### src/rtl/add_serial.sv
// Multi-cycle serial adder/subtractor: adds CHUNK bits per clock, LSB chunk first,
// and presents the registered result and flags when the last chunk completes.
module add_serial #(
  parameter int DATASIZE = 8,
  parameter int CHUNK    = 2
) (
  input  logic                iClk,
  input  logic                iRst,
  input  logic                iStart,
  input  logic [DATASIZE-1:0] iA,
  input  logic [DATASIZE-1:0] iB,
  input  logic                iCI,
  input  logic                iSub,
  output logic                oBusy,
  output logic                oDone,
  output logic [DATASIZE-1:0] oS,
  output logic                oCY,
  output logic                oAC,
  output logic                oZ,
  output logic                oSg,
  output logic                oP
);

  localparam int          NCHK   = DATASIZE / CHUNK;
  localparam int          KW     = (NCHK > 1) ? $clog2(NCHK) : 1;
  localparam int unsigned AC_POS = 3 % CHUNK;
  localparam logic [KW-1:0] K_LAST = KW'(NCHK - 1);
  localparam logic [KW-1:0] K_AC   = KW'(3 / CHUNK);

  typedef enum logic [1:0] {IDLE, RUN, DONE} state_t;

  state_t              r_state;
  logic [DATASIZE-1:0] r_a;
  logic [DATASIZE-1:0] r_b;
  logic [DATASIZE-1:0] r_work;
  logic                r_cy;
  logic                r_ac;
  logic                r_sub;
  logic [KW-1:0]       r_k;

  logic [CHUNK-1:0]    w_ca;
  logic [CHUNK-1:0]    w_cb;
  logic [CHUNK-1:0]    w_sum;
  logic                w_c;
  logic                w_c3;
  logic [DATASIZE-1:0] w_result;

  // Ripple across the current chunk; the carry out of bit 3 is tapped wherever it lands.
  always_comb begin
    w_ca  = r_a[r_k*CHUNK +: CHUNK];
    w_cb  = r_b[r_k*CHUNK +: CHUNK];
    w_sum = '0;
    w_c3  = 1'b0;
    w_c   = r_cy;
    for (int unsigned i = 0; i < CHUNK; i++) begin
      w_sum[i] = w_ca[i] ^ w_cb[i] ^ w_c;
      w_c      = (w_ca[i] & w_cb[i]) | (w_c & (w_ca[i] ^ w_cb[i]));
      if (i == AC_POS) w_c3 = w_c;
    end
    w_result = r_work;
    w_result[(NCHK-1)*CHUNK +: CHUNK] = w_sum;
  end

  always_ff @(posedge iClk or posedge iRst) begin
    if (iRst) begin
      r_state <= IDLE;
      r_a     <= '0;
      r_b     <= '0;
      r_work  <= '0;
      r_cy    <= 1'b0;
      r_ac    <= 1'b0;
      r_sub   <= 1'b0;
      r_k     <= '0;
      oBusy   <= 1'b0;
      oDone   <= 1'b0;
      oS      <= '0;
      oCY     <= 1'b0;
      oAC     <= 1'b0;
      oZ      <= 1'b0;
      oSg     <= 1'b0;
      oP      <= 1'b0;
    end else begin
      oDone <= 1'b0;
      if (r_state != RUN) begin
        // IDLE and DONE share the accept path so DONE can restart back-to-back.
        if (iStart) begin
          r_a     <= iA;
          r_b     <= iSub ? ~iB : iB;
          r_cy    <= iSub ? ~iCI : iCI;
          r_sub   <= iSub;
          r_k     <= '0;
          oBusy   <= 1'b1;
          r_state <= RUN;
        end else begin
          r_state <= IDLE;
        end
      end else begin
        r_work[r_k*CHUNK +: CHUNK] <= w_sum;
        r_cy <= w_c;
        r_k  <= r_k + 1'b1;
        if (r_k == K_AC) r_ac <= w_c3;
        if (r_k == K_LAST) begin
          oS      <= w_result;
          oCY     <= w_c ^ r_sub;
          oAC     <= (r_k == K_AC) ? w_c3 : r_ac;
          oZ      <= ~|w_result;
          oSg     <= w_result[DATASIZE-1];
          oP      <= ~^w_result;
          oBusy   <= 1'b0;
          oDone   <= 1'b1;
          r_state <= DONE;
        end
      end
    end
  end

endmodule

### config.mk
export PLATFORM = asap7
export DESIGN_NAME = add_serial
export DESIGN_NICKNAME = d
export VERILOG_FILES = /design/src/rtl/add_serial.sv
export SDC_FILE = /design/constraint.sdc
export NUM_CORES = 1
export LEC_CHECK = 0
export ABC_AREA = 1
export BUFFER_PORTS_ARGS = -buffer_cell BUFx4_ASAP7_75t_R
export CAP_MARGIN = 20
export CORE_UTILIZATION = 62
export CORNER = BC
export CTS_BUF_LIST = BUFx16f_ASAP7_75t_R
export CTS_CLUSTER_DIAMETER = 40
export DETAILED_ROUTE_END_ITERATION = 10
export PLACE_DENSITY = 0.87
export SLEW_MARGIN = 20
export SYNTH_ARGS = -nofsm -noshare
export SYNTH_HDL_FRONTEND = slang
export SYNTH_SLANG_ARGS = --single-unit
### constraint.sdc
# times in ps, capacitances in fF
create_clock -name iClk -period 540 [get_ports iClk]
set_clock_uncertainty 10 [all_clocks]
set_input_delay 27 -clock iClk [delete_from_list [all_inputs] [get_ports iClk]]
set_output_delay 27 -clock iClk [all_outputs]
set_load 1 [all_outputs]
# --- After elaboration in Yosys (flattened, before gate mapping) ---
# Cells that the tools add are included.
totals:
  inputBits: 21
  elab_cells: 63
  reg_bits: 46
classes:
  muxes: 16
  eq_ne: 4
  n_reduce_logical: 7
  n_shift: 4
  add_sub_neg: 2
  bitwise_logic: 14
ops:
  columns: ["operator", "n"]
  rows:
  - ["$neg A3 Y34", 1]
  - ["$shift A2 B34 Y8 const A", 1]
  - ["$shiftx A2 B34 Y8", 1]
  - ["$shiftx A8 B4 Y2", 2]
  - ["$mux W1", 10]
  - ["$bwmux W8", 1]
  - ["$mux W2", 4]
  - ["$mux W8", 1]
  - ["$not A8 Y8", 1]
  - ["$reduce_or A8 Y1", 1]
  - ["$reduce_xnor A8 Y1", 1]
  - ["$reduce_and A2 Y1", 3]
  - ["$xor A1 B1 Y1", 5]
  - ["$and A1 B1 Y1", 4]
  - ["$add A2 B1 Y2 const B", 1]
  - ["$eq A2 B1 Y1 const B", 1]
  - ["$eq A2 B2 Y1 const B", 1]
  - ["$ne A2 B1 Y1 const B", 1]
  - ["$ne A2 B2 Y1 const B", 1]
  - ["$not A1 Y1", 2]
  - ["$or A1 B1 Y1", 2]
  - ["$reduce_bool A2 Y1", 1]
  - ["$logic_not A1 Y1", 1]

# --- Longest topological paths before layout ---
# Gate-level depths: netlist (run 1).
depth:
  word_depth: 7
  mapped_depth: 11
  ltp_nobuf: 10

# --- Least setup slack after synthesis (run 1) ---
# Ideal clock, no wire load.
synth_path:
  path_type: "register to register"
  start: "register r_k[1]"
  end: "register oP"
  setup_slack_ps: 230.1
  required_ps: 515.0
  period_less_slack_ps: 309.9
  arrival_ps: 284.9
  stages_incl_launch_ff: 11
  path_buffers: 0
  setup_time_ps: 15.0
  path_cell_list: "DFFASRHQNx1 -> INVx1 -> NOR2x1 -> AOI22x1 -> OA211x2 -> FAx1 -> FAx1 -> XOR2x2 -> XOR2x2 -> XOR2x2 -> OAI21x1"
synth_via:
  elab_chain_len: 6
synth_lines:
  columns: ["element", "line_no", "source"]
  rows:
  - ["start, declared", "39", "logic [KW-1:0] r_k;"]
  - ["start signal, assigned", "100", "r_k <= r_k + 1'b1;"]
  - ["$shiftx A8 B4 Y2 (on tied branches)", "50, 51", null]
  - ["$xor A1 B1 Y1", "56, 57", null]
  - ["$and A1 B1 Y1", "57", "w_c = (w_ca[i] & w_cb[i]) | (w_c & (w_ca[i] ^ w_cb[i]));"]
  - ["$or A1 B1 Y1", "57", null]
  - ["$xor A1 B1 Y1", "56", "w_sum[i] = w_ca[i] ^ w_cb[i] ^ w_c;"]
  - ["$reduce_xnor A8 Y1", "108", "oP <= ~^w_result;"]
  - ["end signal, assigned", "108", null]
  - ["end, declared", "21", "output logic oP"]
# Parallel ways exist; a longest one is shown, timed or not.
# A chain may end at the register's enable or synchronous reset.

# --- Worst setup path in the final report (run 1) ---
layout_path:
  start: "register r_k[0]"
  end: "register oP"
layout_lines:
  columns: ["element", "line_no", "source"]
  rows:
  - ["$shiftx A8 B4 Y2 (on tied branches)", "50, 51", null]
  - ["$xor A1 B1 Y1 (*) (2 in a row)", "56", null]
  - ["via w_result[6]", "46", "logic [DATASIZE-1:0] w_result;"]
  - ["$reduce_xnor A8 Y1 (*)", "108", null]
# The timed path passes the listed nets; every way through them passes the cells marked *.

==> impl_metrics.py, run 1 <==
metrics = {
    "routing": {
        "m4WireLength_um": 48,
        "first_iter_violations": 64,
        "routed_wirelength_um": 523,
        "drt-pass1-iter-count": 4,
        "antenna_left": 0,
        "wl_m3_um": 273,
        "routed_length_on_m2_um": 184,
        "detail_route.wl_per_cell_um": 1.516,
        "via_count": 2018,
        "drcViolationCount": 0,
        "post_drt_via_cell_ratio": 5.849,
    },
    "timing": {
        "fmax_ghz": 2.884,
        "report.final.hold_viol_count": 0,
        "worst_slew_margin_rel_pct": 69.22,
        "worst_hold_slack_ps": 3.550,
        "fin_crit_ps": 346.7,
        "finalMaxSlewViolations": 0,
        "final-setup-viol-count": 0,
        "fin_crit_sh_pct": 64.20,
        "slew_at_the_pin_closest_to_its_max_slew_limit_ps": 98.49,
        "grt_setup_unrepaired": "false",
        "final.setup.tns_ps": 0,
    },
    "yosys": {
        "post_synth.cell_area_avg_um2": 0.1514,
        "synth_ff_type": "DFFASRHQNx1_ASAP7_75t_R",
        "ys_ff_latch": 43,
        "ys_types": 29,
        "netlist_instances": 214,
        "synthesis.area_um2": 32.40,
        "yosysSeqAreaShare_pct": 50.32,
        "ys_async_sr_fraction_pct": 100.0,
        "yosys_synthesis_warning_count": 1,
    },
    "worst_setup_path": {
        "worstPathRequired_ps": 546,
        "slowest_delay_ps": 77,
        "cp_cell_sequence": "INVx1 > NOR2x1 > AOI22x1 > OA211x2 > FAx1 > XOR2x2 > XOR2x2 > XOR2x2 > OAI21x1",
        "worst_r2r_path_depth": 9,
        "critical_path_peak_fanout": 8,
        "setup.worst_path.start": "r_k[0]",
        "timing.rr.start": "r_k[0]",
        "crit_end": "oP",
        "timing.rr.end": "oP",
        "timing.critical_path.from_type": "register",
        "rrSetupSlack_ps": 193,
        "critical_path.slowest_cell": "FAx1_ASAP7_75t_R",
        "crit_path_frequent_cell": "XOR2x2_ASAP7_75t_R",
        "cp-end-kind": "register",
        "worst_ep_arrival_time_ps": 353,
        "timing_worst_setup_path_type": "register to register",
    },
    "clock_network": {
        "cts_made_buffers": 5,
        "clock_tree.htree_level_count": 2,
        "cts-hold-fix-buffers": 0,
        "tritoncts": "built",
        "clock-root-buffer": "BUFx16f_ASAP7_75t_R",
        "cts_resized": 0,
        "path_clk_slew_ps": 9,
        "clk-insertion-delay-late_ps": 32,
        "post_cts_setup_buffers": 0,
        "cts.path.max_buffers": 2,
        "cts_sinks": 43,
    },
    "final_layout": {
        "multi_input_area_um2": 13.52,
        "antenna_cells_inserted": 0,
        "drive_above_1_share_pct": 26.62,
        "regArea_um2": 16.30,
        "final_area_um2": 40.52,
        "final.fill_count": 249,
        "finish.utilization_pct": 80.36,
        "areaGrowthSynthToFinish_pct": 25.07,
        "number_of_nets_at_the_end_of_the_flow": 315,
    },
    "hold_path": {
        "hold_class": "input port to register",
    },
    "floorplan": {
        "num_rows": 26,
        "die_y_um": 9.228,
        "die_w_um": 9.228,
        "fp.coreArea_um2": 50.42,
        "start_util_pct": 64.26,
        "die_area_um2": 85.16,
        "num_io_pins": 36,
    },
    "grt": {
        "grt_first_pass_wirelength_um": 893,
        "globalRouteTotalUtil_pct": 8.180,
        "overall_overflow_remaining_after_global_route": 0,
        "via_count_of_the_first_global_routing_pass": 1945,
        "grt_start_max_net_pins": 37,
    },
    "placement": {
        "dp_hpwl_um": 412.8,
        "numPortBuffers": 35,
        "routabilityCongestion": 0.5144,
        "cell_area_after_placement_um2": 38.75,
    },
    "pwr": {
        "p_per_area_nw_per_um2": 21140,
        "peakVddDrop_mv": 4.993,
        "power.leakage_nw": 19.84,
    },
    "run_status": {
        "status": "finished clean",
    },
    "run": {
        "drv.max_cap_violation_count": 0,
    },
}
cells in the final DEF (no fill, tap or decap), drive strengths merged:
master | synthesis | final
OA211 | 2 | 2
DFFASRHQN | 43 | 43
AND2 | 3 | 3
OR2 | 2 | 2
XOR2 | 16 | 16
OR4 | 1 | 1
NOR2 | 46 | 46
XNOR2 | 1 | 1
AOI22 | 2 | 2
BUF | 8 | 42
FA | 2 | 2
NAND2 | 8 | 8
INV | 33 | 36
OAI21 | 2 | 2
AO21 | 37 | 37
OA21 | 3 | 3
TIEHI | 1 | 43
AO221 | 3 | 3
AO32 | 1 | 1
report_power, final:
part	total, W	internal, W	leakage (nW)	switching (W)
Combinational	0.000471	0.000256	13.3	0.000215
Sequential	0.000254	0.000201	4.88	0.0000529
Clock	0.000132	0.0000858	1.71	0.0000462
Total	0.000857	0.000543	19.8	0.000314
cell usage after synthesis, types with 3 or more instances:
master                   instances  share of area [%]
INVx1_ASAP7_75t_R               31                4.2
NAND2x1_ASAP7_75t_R              7                1.9
NOR2x1_ASAP7_75t_R              44                 12
AO221x1_ASAP7_75t_R              3                1.4
OA21x2_ASAP7_75t_R               3               0.95
BUFx2_ASAP7_75t_R                3               0.68
DFFASRHQNx1_ASAP7_75t_R         43                 50
AO21x1_ASAP7_75t_R              35                9.5
XOR2x2_ASAP7_75t_R              16                7.9
critical path, delay by kind of cell (launching register included):
| family | cells | cell delay (ps) |
|---|---|---|
| simple gates | 1 | 19 |
| xor+xnor | 3 | 83 |
| buf+inv | 1 | 25 |
| flops | 1 | 66 |
| fa+ha+maj | 1 | 77 |
| compound gates | 3 | 47 |
flip-flops by register name, indices dropped and copies added, names as in the netlist:
| name | flops |
|---|---|
| oS | 8 |
| r_a | 8 |
| r_b | 8 |
| r_work | 6 |
| r_k | 2 |
| r_state | 2 |
| oAC | 1 |
| oBusy | 1 |
| oCY | 1 |
| oDone | 1 |
| oP | 1 |
| oZ | 1 |
| r_ac | 1 |
| r_cy | 1 |
| r_sub | 1 |
routing by layer:
metal,vias to the layer above,global-route usage [%],part of all wire [%]
M4,25,2.996,9.2
M1,772,-,-
M3,138,17.23,52
M7,-,0,0
M6,0,0,0
M2,1083,16.94,35
M5,0,2.732,3.3
logic make-up (layout without fill, tap and decap cells):
group | Yosys count | in the layout | synth area share [%]
other cells | 1 | 43 | 0.1350
compound gates | 50 | 50 | 15.08
simple gates | 60 | 60 | 16.97
xor+xnor | 17 | 17 | 8.416
buf+inv | 41 | 78 | 7.831
fa+ha+maj | 2 | 2 | 1.260
flops | 43 | 43 | 50.32
stage by stage:
| step | total power (W) | setup slack [ps] | instances |
|---|---|---|---|
| 2_1_floorplan | 0.0006634 | 230.1 | 256 |
| 3_3_place_gp | 0.0007109 | 205.0 | 335 |
| 3_5_place_dp | 0.0007200 | 198.5 | 337 |
| 4_1_cts | 0.0008590 | 194.2 | 345 |
| 5_1_grt | 0.0008853 | 180.8 | 345 |
| 6_report | 0.0008566 | 193.3 | 345 |
worst min-delay path by stage:
| stage | startpoint | to | slack [ps] | cells past startpoint |
|---|---|---|---|---|
| after detailed placement | iA[6] | r_a[6] | 37 | 2 |
| after floorplan | iA[2] | r_a[2] | 20 | 1 |
| after global routing | iA[6] | r_a[6] | 2 | 2 |
| after CTS | iA[6] | r_a[6] | 3 | 2 |
| final | iA[0] | r_a[0] | 4 | 2 |
| after global placement | iA[2] | r_a[2] | 37 | 2 |
area by class of cell:
type,count,area share (%)
Clock inverter,3,0.3958
Timing Repair Buffer,37,9.824
Tie cell,43,4.642
Multi-Input combinational cell,129,33.36
Sequential cell,43,40.23
Clock buffer,5,3.958
Inverter,33,3.850
Tap cell,52,3.742
(Power assumes the default switching activity.)
==> inputs of run 2 (changes only) <==
--- a/config.mk
+++ b/config.mk
@@ -8,12 +8,12 @@
 export ABC_AREA = 1
 export BUFFER_PORTS_ARGS = -buffer_cell BUFx4_ASAP7_75t_R
 export CAP_MARGIN = 20
-export CORE_UTILIZATION = 62
+export CORE_UTILIZATION = 52
 export CORNER = BC
 export CTS_BUF_LIST = BUFx16f_ASAP7_75t_R
 export CTS_CLUSTER_DIAMETER = 40
 export DETAILED_ROUTE_END_ITERATION = 10
-export PLACE_DENSITY = 0.87
+export PLACE_DENSITY = 0.78
 export SLEW_MARGIN = 20
 export SYNTH_ARGS = -nofsm -noshare
 export SYNTH_HDL_FRONTEND = slang
==> constraint.sdc (replaced) <==
# times in ps, capacitances in fF
create_clock -name iClk -period 295 [get_ports iClk]
set_clock_uncertainty 10 [all_clocks]
set_input_delay 14.75 -clock iClk [delete_from_list [all_inputs] [get_ports iClk]]
set_output_delay 14.75 -clock iClk [all_outputs]
set_load 1 [all_outputs]
==> run 2 against run 1 <==
Net effect:
- the flow now finishes with violations (negative setup slack)
- first-iteration DRC count is 52% lower
- sequential share of layout area is 2.1 points lower
- flip-flop and latch count is the same
- final area up 5.5%
- combinational power is 110% higher
- fmax increased by 17%
- via count increased by 2.3%
- power increased by 98%
- largest power group unchanged
- highest routed layer unchanged
==> impl_metrics.py, run 2 (same netlist as run 1, synthesis figures left out) <==
metrics = {
    "worst_setup_path": {
        "cp-end-kind": "register",
        "worstPathRequired_ps": 302,
        "critical_path_peak_fanout": 4,
        "worst_ep_arrival_time_ps": 304,
        "timing.critical_path.from_type": "register",
        "timing_worst_setup_path_type": "register to register",
    },
    "placement": {
        "numPortBuffers": 35,
        "routabilityCongestion": 0.5000,
        "dp_hpwl_um": 388.8,
        "numPlacedInstances": 352,
        "cell_area_after_placement_um2": 39.86,
    },
    "timing": {
        "grt_setup_unrepaired": "true",
        "fin_crit_sh_pct": 100.9,
        "final-setup-viol-count": 1,
        "report.final.hold_viol_count": 0,
        "worst_slew_margin_rel_pct": 62.46,
        "fin_crit_ps": 297.6,
        "slew_at_the_pin_closest_to_its_max_slew_limit_ps": 120.1,
        "final.setup.tns_ps": -2.550,
        "finalMaxSlewViolations": 0,
        "final.setup.worst_slack_ps": -2.550,
        "fmax_ghz": 3.361,
    },
    "grt": {
        "overall_overflow_remaining_after_global_route": 0,
        "grt_start_max_net_pins": 37,
        "via_count_of_the_first_global_routing_pass": 2027,
        "globalRouteTotalUtil_pct": 7.102,
        "grt_first_pass_wirelength_um": 888,
    },
    "floorplan": {
        "die_w_um": 9.893,
        "start_util_pct": 54.73,
        "die_area_um2": 97.87,
        "num_rows": 28,
        "num_io_pins": 36,
        "die_y_um": 9.893,
        "fp.coreArea_um2": 59.19,
    },
    "hold_path": {
        "hold_class": "input port to register",
    },
    "pwr": {
        "peakVddDrop_mv": 11.48,
        "p_per_area_nw_per_um2": 39600,
        "power.leakage_nw": 21.52,
    },
    "routing": {
        "routed_length_on_m2_um": 183,
        "antenna_left": 0,
        "via_count": 2065,
        "post_drt_via_cell_ratio": 5.536,
        "m4WireLength_um": 46,
        "wl_m3_um": 265,
        "drt-pass1-iter-count": 3,
        "first_iter_violations": 31,
        "routed_wirelength_um": 515,
        "drcViolationCount": 0,
        "detail_route.wl_per_cell_um": 1.381,
    },
    "final_layout": {
        "antenna_cells_inserted": 0,
        "largest_registers": "oS x8, r_a x8, r_b x8",
        "finish.utilization_pct": 72.24,
        "stdcell_count": 373,
        "number_of_nets_at_the_end_of_the_flow": 339,
        "final_area_um2": 42.76,
        "final_cell_mix": "DFFASRHQNx1_ASAP7_75t_R, TIEHIx1_ASAP7_75t_R, NOR2x1_ASAP7_75t_R, AO21x1_ASAP7_75t_R, BUFx4_ASAP7_75t_R",
        "areaGrowthSynthToFinish_pct": 32.00,
        "drive_above_1_share_pct": 33.75,
    },
    "run_status": {
        "violated_checks": "negative setup slack",
        "status": "finished, violations left",
    },
    "clock_network": {
        "cts_made_buffers": 5,
        "cts.path.max_buffers": 2,
        "clock-root-buffer": "BUFx16f_ASAP7_75t_R",
        "tritoncts": "built",
        "cts_sinks": 43,
        "clk-insertion-delay-late_ps": 32,
        "clock_tree.htree_level_count": 2,
        "path_clk_slew_ps": 9,
    },
    "run": {
        "drv.max_cap_violation_count": 0,
    },
}
run 2: changes by cell type in the layout (fill, tap and decap cells not counted), sizes merged:
cell	delta
BUF	+24
run 2: layer usage:
layer	global-route usage [%]	share of wire, %	vias up
M7	0	0	-
M6	0	0	0
M5	2.541	3.7	0
M4	3.348	8.9	21
M3	14.60	51	91
M2	14.34	36	1133
M1	-	-	820
run 2: final timing paths:
kind | from | to | slack (ps) | cells past startpoint
max in group asynchronous | iRst | r_state[0] | 199 | 3
worst min-delay path | iSub | r_sub | 0.9 | 2
worst min register to register | oZ | oZ | 38 | 2
worst max-delay path | r_k[0] | oP | -3 | 12
min in group asynchronous | iRst | r_b[4] | 5 | 2
worst max register to register | r_k[0] | oP | -3 | 12
run 2: worst max-delay path, stage by stage (launching register included):
cell and delay [ps]:
DFFASRHQNx1_ASAP7_75t_R 44, BUFx6f_ASAP7_75t_R 20, NOR2x2_ASAP7_75t_R 10, BUFx6f_ASAP7_75t_R 14
INVx4_ASAP7_75t_R 4, OA211x2_ASAP7_75t_R 23, FAx1_ASAP7_75t_R 22, FAx1_ASAP7_75t_R 41
BUFx3_ASAP7_75t_R 18, XOR2x2_ASAP7_75t_R 24, XOR2x2_ASAP7_75t_R 24, XOR2x2_ASAP7_75t_R 20
OAI21x1_ASAP7_75t_R 8
run 2: area by class of cell:
class,count,area [um2]
Clock inverter,3,0.1604
Tap cell,56,1.633
Inverter,33,1.604
Sequential cell,43,16.30
Clock buffer,5,1.604
Fill cell,288,16.43
Multi-Input combinational cell,129,13.69
Tie cell,43,1.881
Timing Repair Buffer,61,5.890
run 2: what timing repair did:
item                                   CTS  global route
gates resized for setup                  2             0
pin swaps                                7             2
setup buffers                            4             0
endpoints found under the hold margin    9             0
hold buffers                             9             0
setup endpoints to repair                1             1
run 2: report_power, final:
group / internal [W] / switching [W] / total (W)
combinational: 0.000570 / 0.000429 / 0.00100
clock: 0.000157 / 0.0000855 / 0.000243
sequential: 0.000367 / 0.0000839 / 0.000451
run 2: through the flow:
| stage | setup slack [ps] | total power [W] | hold WS, ps |
|---|---|---|---|
| after floorplan | -11.96 | 0.001222 | 7.668 |
| after global placement | -6.042 | 0.001395 | 25.05 |
| after detailed placement | -10.35 | 0.001408 | 25.17 |
| after CTS | -1.039 | 0.001697 | 0.8307 |
| after global routing | -12.81 | 0.001747 | 0.5539 |
| final | -2.550 | 0.001694 | 0.9111 |
